==> config.mk <==
export PLATFORM = asap7
export DESIGN_NAME = encrypt_ctrl_flat
export DESIGN_NICKNAME = d
export VERILOG_FILES = /design/src/rtl/encrypt_ctrl_if.sv /design/src/rtl/encrypt_ctrl.sv /design/src/flat_wrapper.sv
export SDC_FILE = /design/constraint.sdc
export NUM_CORES = 1
export LEC_CHECK = 0
export ABC_CLOCK_PERIOD_IN_PS = 710
export BUFFER_PORTS_ARGS = -buffer_cell BUFx2_ASAP7_75t_R
export CELL_PAD_IN_SITES_DETAIL_PLACEMENT = 1
export CELL_PAD_IN_SITES_GLOBAL_PLACEMENT = 1
export CORE_MARGIN = 0.75
export CORE_UTILIZATION = 47
export CORNER = TC
export DETAILED_ROUTE_END_ITERATION = 6
export GPL_ROUTABILITY_DRIVEN = 0
export PLACE_DENSITY_LB_ADDON = 0.1
export SYNTH_ARGS = -nofsm -noshare
export SYNTH_HDL_FRONTEND = slang
export SYNTH_SLANG_ARGS = --single-unit
==> constraint.sdc <==
# times in ps, capacitances in fF
create_clock -name clk -period 710 [get_ports clk]
set_input_delay 106.5 -clock clk [delete_from_list [all_inputs] [get_ports clk]]
set_output_delay 106.5 -clock clk [all_outputs]
set_load 10 [all_outputs]
==> src/rtl/encrypt_ctrl_if.sv <==
// encrypt_ctrl_if: start/operand, key-memory read and ciphertext stream signals of encrypt_ctrl
interface encrypt_ctrl_if #(
    parameter int PLAINTEXT_WIDTH  = 8,
    parameter int CIPHERTEXT_WIDTH = 10,
    parameter int BIG_N            = 30,
    parameter int LITTLE_N         = 2,
    parameter int PK_ADDR_WIDTH    = 7
);
    localparam int INDEX_WIDTH = $clog2(LITTLE_N + 1);
    logic                        go;
    logic [PLAINTEXT_WIDTH-1:0]  plaintext;
    logic [BIG_N-1:0]            noise_select;
    logic                        busy;
    logic                        pk_rd_en;
    logic [PK_ADDR_WIDTH-1:0]    pk_addr;
    logic [CIPHERTEXT_WIDTH-1:0] pk_rdata;
    logic                        ct_valid;
    logic                        ct_ready;
    logic [CIPHERTEXT_WIDTH-1:0] ct_data;
    logic [INDEX_WIDTH-1:0]      ct_index;
    logic                        ct_last;
    logic                        done;
    modport master (
        input  go, plaintext, noise_select, pk_rdata, ct_ready,
        output busy, pk_rd_en, pk_addr, ct_valid, ct_data, ct_index, ct_last, done
    );
    modport slave (
        output go, plaintext, noise_select, pk_rdata, ct_ready,
        input  busy, pk_rd_en, pk_addr, ct_valid, ct_data, ct_index, ct_last, done
    );
endinterface

==> src/rtl/encrypt_ctrl.sv <==
// encrypt_ctrl: LWE encryption sequencer; sums noise-selected key samples per column and streams the ciphertext
module encrypt_ctrl #(
    parameter int PLAINTEXT_WIDTH  = 8,
    parameter int CIPHERTEXT_WIDTH = 10,
    parameter int BIG_N            = 30,
    parameter int LITTLE_N         = 2,
    parameter int PK_ADDR_WIDTH    = 7
) (
    input  logic           clk,
    input  logic           rst_n,
    encrypt_ctrl_if.master bus
);
    localparam int IW = $clog2(LITTLE_N + 1);
    localparam int SW = $clog2(BIG_N);
    localparam logic [1:0] IDLE = 2'd0, ISSUE = 2'd1, DRAIN = 2'd2, EMIT = 2'd3;
    logic [1:0]                  state;
    logic [IW-1:0]               col;
    logic [SW-1:0]               smp;
    logic [CIPHERTEXT_WIDTH-1:0] acc, acc_next, ptx_term;
    logic [PLAINTEXT_WIDTH-1:0]  ptx;
    logic [BIG_N-1:0]            sel;
    logic                        rd_q, sel_q, last_col, last_smp;
    assign bus.busy     = state != IDLE;
    assign bus.pk_rd_en = state == ISSUE;
    assign bus.ct_valid = state == EMIT;
    assign last_col     = col == IW'(LITTLE_N);
    assign last_smp     = smp == SW'(BIG_N - 1);
    // read data lands one cycle after its strobe, so the select bit travels with it in sel_q
    assign acc_next     = acc + (rd_q && sel_q ? bus.pk_rdata : '0);
    assign ptx_term     = last_col ? CIPHERTEXT_WIDTH'(ptx) << (CIPHERTEXT_WIDTH - PLAINTEXT_WIDTH) : '0;
    always_ff @(posedge clk or negedge rst_n) begin
        if (!rst_n) begin
            state        <= IDLE;
            col          <= '0;
            smp          <= '0;
            acc          <= '0;
            ptx          <= '0;
            sel          <= '0;
            rd_q         <= 1'b0;
            sel_q        <= 1'b0;
            bus.pk_addr  <= '0;
            bus.ct_data  <= '0;
            bus.ct_index <= '0;
            bus.ct_last  <= 1'b0;
            bus.done     <= 1'b0;
        end else begin
            rd_q     <= state == ISSUE;
            sel_q    <= sel[smp];
            bus.done <= state == EMIT && bus.ct_ready && last_col;
            if (rd_q) acc <= acc_next;
            case (state)
                IDLE: if (bus.go && !bus.done) begin
                    ptx         <= bus.plaintext;
                    sel         <= bus.noise_select;
                    col         <= '0;
                    smp         <= '0;
                    acc         <= '0;
                    bus.pk_addr <= '0;
                    state       <= ISSUE;
                end
                ISSUE: begin
                    bus.pk_addr <= bus.pk_addr + PK_ADDR_WIDTH'(1);
                    smp         <= last_smp ? '0 : smp + SW'(1);
                    state       <= last_smp ? DRAIN : ISSUE;
                end
                DRAIN: begin
                    bus.ct_data  <= acc_next + ptx_term;
                    bus.ct_index <= col;
                    bus.ct_last  <= last_col;
                    state        <= EMIT;
                end
                default: if (bus.ct_ready) begin
                    bus.ct_last <= 1'b0;
                    col         <= col + IW'(1);
                    smp         <= '0;
                    acc         <= '0;
                    state       <= last_col ? IDLE : ISSUE;
                end
            endcase
        end
    end
endmodule
==> src/flat_wrapper.sv <==
// flat-port wrapper written by rule: the top's interface ports become plain ports
module encrypt_ctrl_flat 
#(
    parameter int PLAINTEXT_WIDTH  = 8,
    parameter int CIPHERTEXT_WIDTH = 10,
    parameter int BIG_N            = 30,
    parameter int LITTLE_N         = 2,
    parameter int PK_ADDR_WIDTH    = 7
)
  (clk, rst_n, bus_go, bus_plaintext, bus_noise_select, bus_pk_rdata, bus_ct_ready, bus_busy, bus_pk_rd_en, bus_pk_addr, bus_ct_valid, bus_ct_data, bus_ct_index, bus_ct_last, bus_done);
  encrypt_ctrl_if #(.PLAINTEXT_WIDTH(PLAINTEXT_WIDTH), .CIPHERTEXT_WIDTH(CIPHERTEXT_WIDTH), .BIG_N(BIG_N), .LITTLE_N(LITTLE_N), .PK_ADDR_WIDTH(PK_ADDR_WIDTH)) bus_i ();
  input  logic clk;
  input  logic rst_n;
  input wire logic [$bits(bus_i.go)-1:0] bus_go;
  input wire logic [$bits(bus_i.plaintext)-1:0] bus_plaintext;
  input wire logic [$bits(bus_i.noise_select)-1:0] bus_noise_select;
  input wire logic [$bits(bus_i.pk_rdata)-1:0] bus_pk_rdata;
  input wire logic [$bits(bus_i.ct_ready)-1:0] bus_ct_ready;
  output wire logic [$bits(bus_i.busy)-1:0] bus_busy;
  output wire logic [$bits(bus_i.pk_rd_en)-1:0] bus_pk_rd_en;
  output wire logic [$bits(bus_i.pk_addr)-1:0] bus_pk_addr;
  output wire logic [$bits(bus_i.ct_valid)-1:0] bus_ct_valid;
  output wire logic [$bits(bus_i.ct_data)-1:0] bus_ct_data;
  output wire logic [$bits(bus_i.ct_index)-1:0] bus_ct_index;
  output wire logic [$bits(bus_i.ct_last)-1:0] bus_ct_last;
  output wire logic [$bits(bus_i.done)-1:0] bus_done;
  assign bus_i.go = bus_go;
  assign bus_i.plaintext = bus_plaintext;
  assign bus_i.noise_select = bus_noise_select;
  assign bus_i.pk_rdata = bus_pk_rdata;
  assign bus_i.ct_ready = bus_ct_ready;
  assign bus_busy = bus_i.busy;
  assign bus_pk_rd_en = bus_i.pk_rd_en;
  assign bus_pk_addr = bus_i.pk_addr;
  assign bus_ct_valid = bus_i.ct_valid;
  assign bus_ct_data = bus_i.ct_data;
  assign bus_ct_index = bus_i.ct_index;
  assign bus_ct_last = bus_i.ct_last;
  assign bus_done = bus_i.done;
  encrypt_ctrl #(.PLAINTEXT_WIDTH(PLAINTEXT_WIDTH), .CIPHERTEXT_WIDTH(CIPHERTEXT_WIDTH), .BIG_N(BIG_N), .LITTLE_N(LITTLE_N), .PK_ADDR_WIDTH(PK_ADDR_WIDTH)) u_core (.clk(clk), .rst_n(rst_n), .bus(bus_i));
endmodule
* Yosys cells after proc, flatten, opt, wreduce, memory -nomap -nowiden *
Index checks and enable logic that the tools add are counted.

operators by class
  equality and inequality tests = 6
  add/sub/neg operators = 5
  order comparisons = 1
  bitwise logic cells = 3
  reduce and logical (&&, ||, !) cells = 20
  multiplexer cells = 24

operators by type and width
  kind                   number
  $mux W10               5
  $add A10 B10 Y10       2
  $pmux W10 S2           1
  $mux W5                3
  $pmux W5 S3            1
  $pmux W7 S2            1
  $mux W2                5
  $reduce_and A2 Y1      4
  $reduce_bool A2 Y1     4
  $add A7 B1 Y7 const B  1
  $mux W7                1
  $eq A2 B2 Y1 const B   3
  $lt A5 B6 Y1 const B   1
  $pmux W2 S3            1
  $reduce_and A3 Y1      2
  $add A5 B1 Y5 const B  1
  $bmux W1 S5            1
  $eq A5 B5 Y1 const B   1
  $logic_and A1 B1 Y1    4
  $pmux W2 S2            1
  $reduce_bool A4 Y1     1
  $reduce_or A2 Y1       2
  $mux W1                3
  $not A1 Y1             3
  7 further kinds        7

word-level totals
  output and inout port bits = 24
  bits in registers = 80
  input bits = 52
  word-level logic and storage cells = 72

* Longest topological paths before layout *
Gate-level depths: netlist of run 1.

  depth after elaboration = 6
  depth in mapped cells = 19
  gate-level depth less buffers = 17

* Worst setup path before layout of run 1 *
OpenSTA, ideal clock, no wires.

  path type = register to register
  start point = register u_core.rd_q
  end point = register u_core.bus.ct_data[9] (netlist name)
  arrival = 572.9 ps
  period minus slack after synthesis = 591.9 ps
  required time = 691.0 ps
  cell stages (with the launch flop) = 20
  setup time = 19.0 ps
  setup slack = 118.1 ps
  path through = DFFASRHQNx1 BUFx6f NOR2x2 BUFx6f BUFx3 NAND2x1 FAx1 AND2x2 MAJx2 AO32x1 XNOR2x2 INVx1 FAx1 OA211x2 OAI22x1 OR2x2 AO221x1 XNOR2x1 XNOR2x1 OA21x2

between the ends
  longest elaborated chain between the ends = 4

ends and longest elaborated chain
  item                      line                RTL
  start: declaration        encrypt_ctrl.sv:22  logic rd_q, sel_q, last_col, last_smp;
  start signal: assignment  encrypt_ctrl.sv:39  rd_q <= 1'b0;
  start signal: assignment  encrypt_ctrl.sv:47  rd_q <= state == ISSUE;
  $logic_and A1 B1 Y1       encrypt_ctrl.sv:29  assign acc_next = acc + (rd_q && sel_q ? bus.pk_rdata : '0);
  $mux W10                  encrypt_ctrl.sv:29
  $add A10 B10 Y10          encrypt_ctrl.sv:29
  $add A10 B10 Y10          encrypt_ctrl.sv:67  bus.ct_data <= acc_next + ptx_term;

No other way between the ends.
A chain may end at the register's enable or synchronous reset.

* Final worst setup path of run 1 *
  start point = register u_core.rd_q
  end point = register u_core.bus.ct_data[9] (netlist name)

between the ends
  longest elaborated chain between the ends = 4

ends and longest elaborated chain
  item                 line
  $logic_and A1 B1 Y1  encrypt_ctrl.sv:29
  $mux W10             encrypt_ctrl.sv:29
  $add A10 B10 Y10     encrypt_ctrl.sv:29
  $add A10 B10 Y10     encrypt_ctrl.sv:67

No other way between the ends.

==> results.sh, run 1 <==
export IMPL_status="finished, final reports clean"
export IMPL_rows=46
export IMPL_tritoncts="done"
export IMPL_netlist_area_sq_um=73.3
export IMPL_rsz0062_at_grt="false"
export IMPL_wl_m3_um=782
export IMPL_syn2layout_area_growth_pct=15.9
export IMPL_period_needed_ps=629
export IMPL_slew_violations=0
export IMPL_min_path_type="in2async"
export IMPL_hold_viol=0
export IMPL_critPathSlowestCell="DFFASRHQNx1"
export IMPL_crit_chain="NOR2x2 > BUFx3 > NAND2x1 > FAx1 > AND2x2 > MAJx2 > AO32x1 > XNOR2x2 > INVx1 > FAx1 > OA211x2 > OAI22x1 > OR2x2 > AO221x1 > XNOR2x1 > XNOR2x1 > OA21x2"
export IMPL_drc=0
export IMPL_synth_top_area_share_pct=41.4
export IMPL_avgViaCountPerCell=6.59
export IMPL_rrSetupSlack_ps=81
export IMPL_synthCells=537
export IMPL_syn_avg_cell_area_sq_um=0.137
export IMPL_route_m4_wl_um=91
export IMPL_drt_iter0_drc=141
export IMPL_synth_seq_area_share_pct=41.4
export IMPL_ys_async_sr_fraction_pct=100
export IMPL_layout_common_cells="80 x AO21x1, 80 x DFFASRHQNx1, 80 x TIEHIx1"
export IMPL_ant_nets=0
export IMPL_vdd_ir_drop_max_mv=2.52
export IMPL_portBuffers=75
export IMPL_htree_levels=3
export IMPL_yosysTopAreaCell="DFFASRHQNx1"
export IMPL_fin_skew_ps=4.63
export IMPL_finalSetupTns_ps=0
export IMPL_grt_util_m3_pct=21.4
export IMPL_finalCritPeriodShare_pct=88.6
export IMPL_setup_viol=0
export IMPL_worstRegToRegCells=17
export IMPL_grt_pass1_wl_um=2450
export IMPL_clk_pin_slew_ps=25
export IMPL_worst_pin_slew_ps=211
export IMPL_grt_max_degree=65
export IMPL_cts_buffers=9
export IMPL_timing_rr_end="u_core.bus.ct_data[9]"
export IMPL_die_area_sq_um=196
export IMPL_insertedDiodeCount=0
export IMPL_vias=5130
export IMPL_rr_startpoint="u_core.rd_q"
export IMPL_drtPass1Iterations=4
export IMPL_required_ps=758
export IMPL_top_level_ports=76
export IMPL_avgRoutedWirePerCell_um=1.90
export IMPL_synth_area_leaders="DFFASRHQNx1 41%, AO21x1 9.5%, NOR2x1 6.0%"
export IMPL_crit_path_max_fanout=23
export IMPL_num_fill_cells=1154
export IMPL_max_cap_viol_count=0
export IMPL_cts_max_path_buffers=2
export IMPL_ys_types=39
export IMPL_clk_latency_ps=65
export IMPL_dp_cells=762
export IMPL_start_util_pct=47.3
export IMPL_grt_use_total_pct=9.78
export IMPL_ys_ff_latch=80
export IMPL_yosysWarnings=1
export IMPL_m2_length_um=554
export IMPL_post_cts_setup_buffers=0
export IMPL_timing_fmax_mhz=1590
export IMPL_cpPeakStageDelay_ps=90
export IMPL_fp_dieW_um=14.0
export IMPL_layout_nets=736
export IMPL_die_h_um=14.0
export IMPL_ctsHoldBuffers=0
export IMPL_grt_use_m2_pct=20.4
export IMPL_drive_above_1_share_pct=31.5
export IMPL_stdcell_count=778
export IMPL_globalRoute_totalOverflow=0
export IMPL_worstPathArrival_ps=677
export IMPL_endpoint_kind="register"
export IMPL_routed_wl_um=1480
export IMPL_grt_pass1_vias=5136
export IMPL_coreArea_sq_um=155
export IMPL_clk_root_buffer_cell="BUFx4"
export IMPL_relSlewSlack_pct=34.1
export IMPL_p_leak_nw=55.5
export IMPL_powerDensity_nw_per_um2=12500
export IMPL_dp_hpwl_um=1130
export IMPL_use_m4_pct=2.71
export IMPL_worstSetupPathType="reg2reg"
export IMPL_busiest_layer="M3"
export IMPL_cts_resized_gates=0
export IMPL_cp_start_kind="register"
export IMPL_clock_sinks=80
export IMPL_synth_ff_type="DFFASRHQNx1"
kinds of logic (layout without fill, tap and decap cells):
| group | count (synthesis) | in the layout | synth area share (%) |
|---|---|---|---|
| AND/OR/NAND/NOR | 170 | 170 | 20.6 |
| AO/OA/AOI/OAI | 164 | 164 | 23.5 |
| buffers and inverters | 87 | 157 | 6.72 |
| flip-flops | 80 | 80 | 41.4 |
| XOR/XNOR | 28 | 28 | 6.20 |
| adder cells (fa/ha/maj) | 7 | 7 | 1.55 |
| other | 1 | 80 | 0.0597 |
cell usage after synthesis (5+ instances only):
cell type    number
AO32x1            6
OAI21x1          13
OA21x2           28
AO221x1           5
BUFx2            18
NOR2x1           50
XNOR2x2          22
NAND2x1          36
OA211x2          18
INVx1            62
OR3x1            16
OR2x2             9
AO21x1           80
AND3x1           17
DFFASRHQNx1      80
AND2x2           33
flip-flops by register name, indices dropped and copies added (netlist names), 2 cells and up:
name and count:
u_core.sel 30, u_core.acc 10, u_core.bus.ct_data 10, u_core.bus.pk_addr 7, u_core.ptx 8, u_core.col 2
u_core.bus.ct_index 2, u_core.smp 5, u_core.state 2
worst max-delay path, delay by kind of cell, from the launching register on:
| family | cells | cell delay, ps |
|---|---|---|
| AO/OA/AOI/OAI | 5 | 154 |
| XOR/XNOR | 3 | 94 |
| adder cells (fa/ha/maj) | 3 | 103 |
| buffers and inverters | 2 | 64 |
| flip-flops | 1 | 90 |
| AND/OR/NAND/NOR | 4 | 104 |
final cells by class:
class,count,area [sq um],share of cell area [%]
repair buffers,79,5.82,6.84
inverters,62,2.71,3.19
tie cells,80,3.50,4.12
multi-input cells,369,38.0,44.7
clock inverters,3,0.233,0.274
clock buffers,13,1.71,2.01
flip-flops and latches,80,30.3,35.7
well taps,92,2.68,3.16
metrics by stage:
| step | util (%) | total power, mW | area (sq um) | setup WS (ps) | hold slack [ps] |
|---|---|---|---|---|---|
| 4_1_cts | 54.9 | 1.07 | 85.0 | 80.0 | 44.8 |
| 3_3_place_gp | 53.6 | 0.967 | 83.1 | 95.3 | 59.7 |
| 5_1_grt | 54.9 | 1.11 | 85.0 | 58.2 | 40.0 |
| 6_report | 54.9 | 1.07 | 85.0 | 81.2 | 43.6 |
| 3_5_place_dp | 53.6 | 0.978 | 83.1 | 83.1 | 59.5 |
| 2_1_floorplan | - | 0.903 | 76.8 | 118 | 55.6 |
where the power goes:
| group | internal [mW] | switching (mW) |
|---|---|---|
| Combinational | 0.332 | 0.339 |
| Clock | 0.0469 | 0.0476 |
| Sequential | 0.231 | 0.0692 |
| Total | 0.610 | 0.456 |
per-layer routing:
layer | vias to the layer above | part of all wire (%)
M7 | - | 0
M6 | 0 | 0
M5 | 0 | 3.4
M4 | 63 | 6.2
M2 | 2853 | 37
M1 | 1992 | -
M3 | 222 | 53
worst max-delay path by stage:
stage	startpoint	to	slack [ps]	depth (start not counted)
floorplan	u_core.rd_q	u_core.bus.ct_data[9]	118	19
global placement	bus_pk_rdata[0]	u_core.bus.ct_data[9]	95	17
detailed placement	bus_pk_rdata[0]	u_core.bus.ct_data[9]	83	17
CTS	u_core.rd_q	u_core.bus.ct_data[9]	80	17
global route	u_core.rd_q	u_core.bus.ct_data[9]	58	17
finish	u_core.rd_q	u_core.bus.ct_data[9]	81	17
Power figures use the tool's default switching activity.
==> inputs of run 2 (changes only) <==
BUFFER_PORTS_ARGS = -buffer_cell BUFx4_ASAP7_75t_R   (was -buffer_cell BUFx2_ASAP7_75t_R)
==> results.sh, run 2 (synthesis results as in run 1) <==
export IMPL_status="finished, final reports clean"
export IMPL_required_ps=757
export IMPL_finalSetupTns_ps=0
export IMPL_cts_resized_gates=0
export IMPL_layout_nets=735
export IMPL_largest_reg_flops=30
export IMPL_endpoint_kind="register"
export IMPL_worstSetupPathType="reg2reg"
export IMPL_vias=5228
export IMPL_clk_latency_ps=65
export IMPL_regMostFlops="u_core.sel"
export IMPL_fp_dieW_um=14.0
export IMPL_placed_cell_area_sq_um=85.2
export IMPL_worst_pin_slew_ps=264
export IMPL_fin_skew_ps=5.01
export IMPL_route_m4_wl_um=81
export IMPL_dp_cells=761
export IMPL_setup_viol=0
export IMPL_post_route_cell_area_sq_um=86.8
export IMPL_portBuffers=75
export IMPL_drc=0
export IMPL_wl_m3_um=797
export IMPL_drt_iter0_drc=114
export IMPL_post_cts_setup_buffers=0
export IMPL_clock_sinks=80
export IMPL_finalCritPeriodShare_pct=89.2
export IMPL_top_layer="M5"
export IMPL_crit_path_max_fanout=23
export IMPL_m2_length_um=563
export IMPL_avgRoutedWirePerCell_um=1.92
export IMPL_layout_common_cells="84 x BUFx4, 80 x AO21x1, 80 x DFFASRHQNx1, 80 x TIEHIx1, 62 x INVx1"
export IMPL_slew_violations=0
export IMPL_htree_levels=3
export IMPL_p_leak_nw=59.3
export IMPL_drtPass1Iterations=3
export IMPL_grt_pass1_wl_um=2410
export IMPL_max_cap_viol_count=0
export IMPL_period_needed_ps=633
export IMPL_min_path_type="reg2reg"
export IMPL_die_h_um=14.0
export IMPL_dp_hpwl_um=1120
export IMPL_clk_pin_slew_ps=26
export IMPL_cts_max_path_buffers=2
export IMPL_fin_util_pct=56.1
export IMPL_grt_pass1_vias=5045
export IMPL_cp_start_kind="register"
export IMPL_ctsHoldBuffers=0
export IMPL_die_area_sq_um=196
export IMPL_relSlewSlack_pct=17.4
export IMPL_final_common_cell="BUFx4"
export IMPL_timing_fmax_mhz=1580
export IMPL_reg_top3="u_core.sel x30, u_core.acc x10, u_core.bus.ct_data x10"
export IMPL_coreArea_sq_um=155
export IMPL_rows=46
export IMPL_rsz0062_at_grt="false"
export IMPL_grt_max_degree=81
export IMPL_stdcell_count=777
export IMPL_vdd_ir_drop_max_mv=2.68
export IMPL_hold_viol=0
export IMPL_drive_above_1_share_pct=31.4
export IMPL_globalRoute_totalOverflow=0
export IMPL_tritoncts="done"
export IMPL_top_level_ports=76
export IMPL_ant_nets=0
export IMPL_syn2layout_area_growth_pct=18.4
export IMPL_power_total_mw=1.07
export IMPL_start_util_pct=47.3
export IMPL_clk_root_buffer_cell="BUFx4"
export IMPL_grt_use_total_pct=9.65
export IMPL_worstPathArrival_ps=680
export IMPL_cts_buffers=9
export IMPL_insertedDiodeCount=0
export IMPL_avgViaCountPerCell=6.73
export IMPL_powerDensity_nw_per_um2=12300
export IMPL_routed_wl_um=1490
-- run 2: power breakdown --
| group | total (mW) | switching (mW) | internal [mW] | leakage (nW) |
|---|---|---|---|---|
| Clock | 0.0841 | 0.0478 | 0.0363 | 2.00 |
| Sequential | 0.300 | 0.0690 | 0.231 | 14.2 |
| Combinational | 0.685 | 0.340 | 0.345 | 43.1 |
| Total | 1.07 | 0.456 | 0.612 | 59.3 |
-- run 2: cell type report --
class	count	area [sq um]
clock buffers	12	1.34
clock inverters	4	0.335
fillers	1147	68.1
inverters	62	2.71
multi-input cells	369	38.0
flip-flops and latches	80	30.3
well taps	92	2.68
tie cells	80	3.50
repair buffers	78	7.92
-- run 2: worst max-delay path, stage by stage, from the launching register on --
cell and delay [ps]:
DFFASRHQNx1 90, NOR2x2 19, BUFx3 45, NAND2x1 25, FAx1 47, AND2x2 34, MAJx2 23, AO32x1 37
XNOR2x2 45, INVx1 20, FAx1 33, OA211x2 41, OAI22x1 23, OR2x2 28, AO221x1 31, XNOR2x1 26
XNOR2x1 24, OA21x2 22
-- run 2: worst paths after layout --
path / startpoint / end / slack, ps / depth (start not counted)
max: u_core.rd_q / u_core.bus.ct_data[9] / 77 / 17
min: u_core.bus.ct_last / u_core.bus.ct_last / 62 / 1
max reg2reg: u_core.rd_q / u_core.bus.ct_data[9] / 77 / 17
min reg2reg: u_core.bus.ct_last / u_core.bus.ct_last / 62 / 1
max in group asynchronous: rst_n / u_core.sel[28] / 572 / 1
min in group asynchronous: rst_n / u_core.bus.ct_data[2] / 63 / 1
-- run 2: per-layer routing --
metal / vias to the layer above / GRT usage [%]
M1: 1989 / -
M2: 2933 / 20.7
M5: 0 / 3.28
M4: 61 / 2.03
M6: 0 / 0
M7: - / 0
M3: 245 / 20.9
-- run 2: per-stage QoR --
stage               hold WS, ps  setup slack, ps
detailed placement         60.4             78.7
floorplan                  55.6              118
CTS                        60.7             75.1
global route               60.7             54.1
finish                     61.6             76.7
global placement           59.4             91.8
==> inputs of run 3 (changes only) <==
CTS_CLUSTER_DIAMETER = 10   (was default)
RECOVER_POWER = 25   (was default)
==> results.sh, run 3 (synthesis results as in run 1) <==
export IMPL_status="finished, violations left"
export IMPL_violations="max-slew violations"
export IMPL_portBuffers=75
export IMPL_ant_nets=0
export IMPL_slew_violations=81
export IMPL_regMostFlops="u_core.sel"
export IMPL_vdd_ir_drop_max_mv=2.68
export IMPL_avgViaCountPerCell=6.73
export IMPL_p_leak_nw=59.3
export IMPL_drtPass1Iterations=3
export IMPL_drc=0
export IMPL_rows=46
export IMPL_worstSetupPathType="reg2reg"
export IMPL_tritoncts="done"
export IMPL_crit_chain="NOR2x2 > BUFx3 > NAND2x1 > FAx1 > AND2x2 > MAJx2 > AO32x1 > XNOR2x2 > INVx1 > FAx1 > OA211x2 > OAI22x1 > OR2x2 > AO221x1 > XNOR2x1 > XNOR2x1 > OA21x2"
export IMPL_grt_pass1_wl_um=2410
export IMPL_cpPeakStageDelay_ps=90
export IMPL_top_level_ports=76
export IMPL_worst_pin_slew_ps=397
export IMPL_ctsHoldBuffers=0
export IMPL_rsz0062_at_grt="false"
export IMPL_fin_skew_ps=5.01
export IMPL_p_clk_share_pct=7.9
export IMPL_relSlewSlack_pct=-24.2
export IMPL_clk_pin_slew_ps=26
export IMPL_cts_buffers=9
export IMPL_largest_reg_flops=30
export IMPL_internal_power_uw=613
export IMPL_setup_viol=0
export IMPL_fin_util_pct=56.0
export IMPL_top_layer="M5"
export IMPL_crit_path_max_fanout=23
export IMPL_power_share_sequential_pct=28.1
export IMPL_layout_common_cells="83 x BUFx4, 80 x AO21x1, 80 x DFFASRHQNx1, 80 x TIEHIx1, 62 x INVx1"
export IMPL_swShare_pct=42.7
export IMPL_pwr_share_comb_pct=64.1
export IMPL_critPathSlowestCell="DFFASRHQNx1"
export IMPL_drt_iter0_drc=114
export IMPL_finalSetupTns_ps=0
export IMPL_min_path_type="reg2reg"
export IMPL_coreArea_sq_um=155
export IMPL_dp_hpwl_um=1120
export IMPL_vias=5228
export IMPL_startpoint="u_core.rd_q"
export IMPL_grt_use_total_pct=9.65
export IMPL_max_cap_viol_count=0
export IMPL_cts_resized_gates=0
export IMPL_routed_wl_um=1490
export IMPL_m2_length_um=563
export IMPL_globalRoute_totalOverflow=0
export IMPL_die_area_sq_um=196
export IMPL_grt_max_degree=81
export IMPL_route_m4_wl_um=81
export IMPL_clock_sinks=80
export IMPL_post_cts_setup_buffers=0
export IMPL_wl_m3_um=797
export IMPL_timing_fmax_mhz=1580
export IMPL_reg_top3="u_core.sel x30, u_core.acc x10, u_core.bus.ct_data x10"
export IMPL_cp_start_kind="register"
export IMPL_fp_dieW_um=14.0
export IMPL_clk_root_buffer_cell="BUFx4"
export IMPL_required_ps=757
export IMPL_die_h_um=14.0
export IMPL_finalCritPeriodShare_pct=89.2
export IMPL_insertedDiodeCount=0
export IMPL_drive_above_1_share_pct=31.4
export IMPL_min_delay_start="u_core.bus.ct_last"
export IMPL_endpoint_kind="register"
export IMPL_rr_startpoint="u_core.rd_q"
export IMPL_worstPathArrival_ps=680
export IMPL_htree_levels=3
export IMPL_start_util_pct=47.3
export IMPL_grt_pass1_vias=5045
export IMPL_p_switching_uw=456
export IMPL_cts_max_path_buffers=2
export IMPL_syn2layout_area_growth_pct=18.4
export IMPL_clk_latency_ps=65
export IMPL_hold_viol=0
export IMPL_period_needed_ps=633
export IMPL_powerDensity_nw_per_um2=12300
export IMPL_layout_nets=735
export IMPL_final_common_cell="BUFx4"
export IMPL_avgRoutedWirePerCell_um=1.92
-- run 3: critical path, delay by kind of cell, from the launching register on --
| kind | cells | cell delay, ps |
|---|---|---|
| flops | 1 | 90 |
| fa+ha+maj | 3 | 103 |
| simple gates | 4 | 105 |
| xor+xnor | 3 | 95 |
| buf+inv | 2 | 65 |
| compound gates | 5 | 154 |
-- run 3: final timing paths --
check,cells past startpoint,slack (ps),to
max,17,77,u_core.bus.ct_data[9]
min,1,62,u_core.bus.ct_last
max reg2reg,17,77,u_core.bus.ct_data[9]
min reg2reg,1,62,u_core.bus.ct_last
max in group asynchronous,1,511,u_core.sel[28]
min in group asynchronous,1,106,u_core.bus.ct_data[2]
-- run 3: power groups by stage --
stage | Sequential [mW] | Clock [mW] | Combinational [mW]
4_1_cts | 0.300 | 0.0857 | 0.689
6_report | 0.300 | 0.0841 | 0.685
3_3_place_gp | 0.303 | 0 | 0.677
5_1_grt | 0.306 | 0.0898 | 0.716
3_5_place_dp | 0.305 | 0 | 0.687
2_1_floorplan | 0.281 | 0 | 0.622
-- run 3: routing by layer --
metal | vias up | track usage, %
M2 | 2933 | 20.7
M1 | 1989 | -
M5 | 0 | 3.28
M6 | 0 | 0
M4 | 61 | 2.03
M3 | 245 | 20.9
M7 | - | 0
-- run 3: through the flow --
stage	hold slack, ps	total power [mW]	cells	area [sq um]	worst slack (ps)
after floorplan	55.6	0.903	616	76.8	118
after global placement	59.4	0.980	761	85.2	91.8
after detailed placement	60.4	0.991	761	85.2	78.7
after CTS	60.7	1.08	777	86.8	75.1
after global routing	60.7	1.11	777	86.8	54.1
final	61.6	1.07	777	86.8	76.7
-- run 3: cell type report --
cell class                 instances  area [sq um]
timing repair buffer              78          7.89
clock buffer                      12          1.34
multi-input combinational        369          38.0
fill                            1147          68.1
tie                               80          3.50
sequential                        80          30.3
inverter                          62          2.71
tap                               92          2.68
clock inverter                     4         0.335
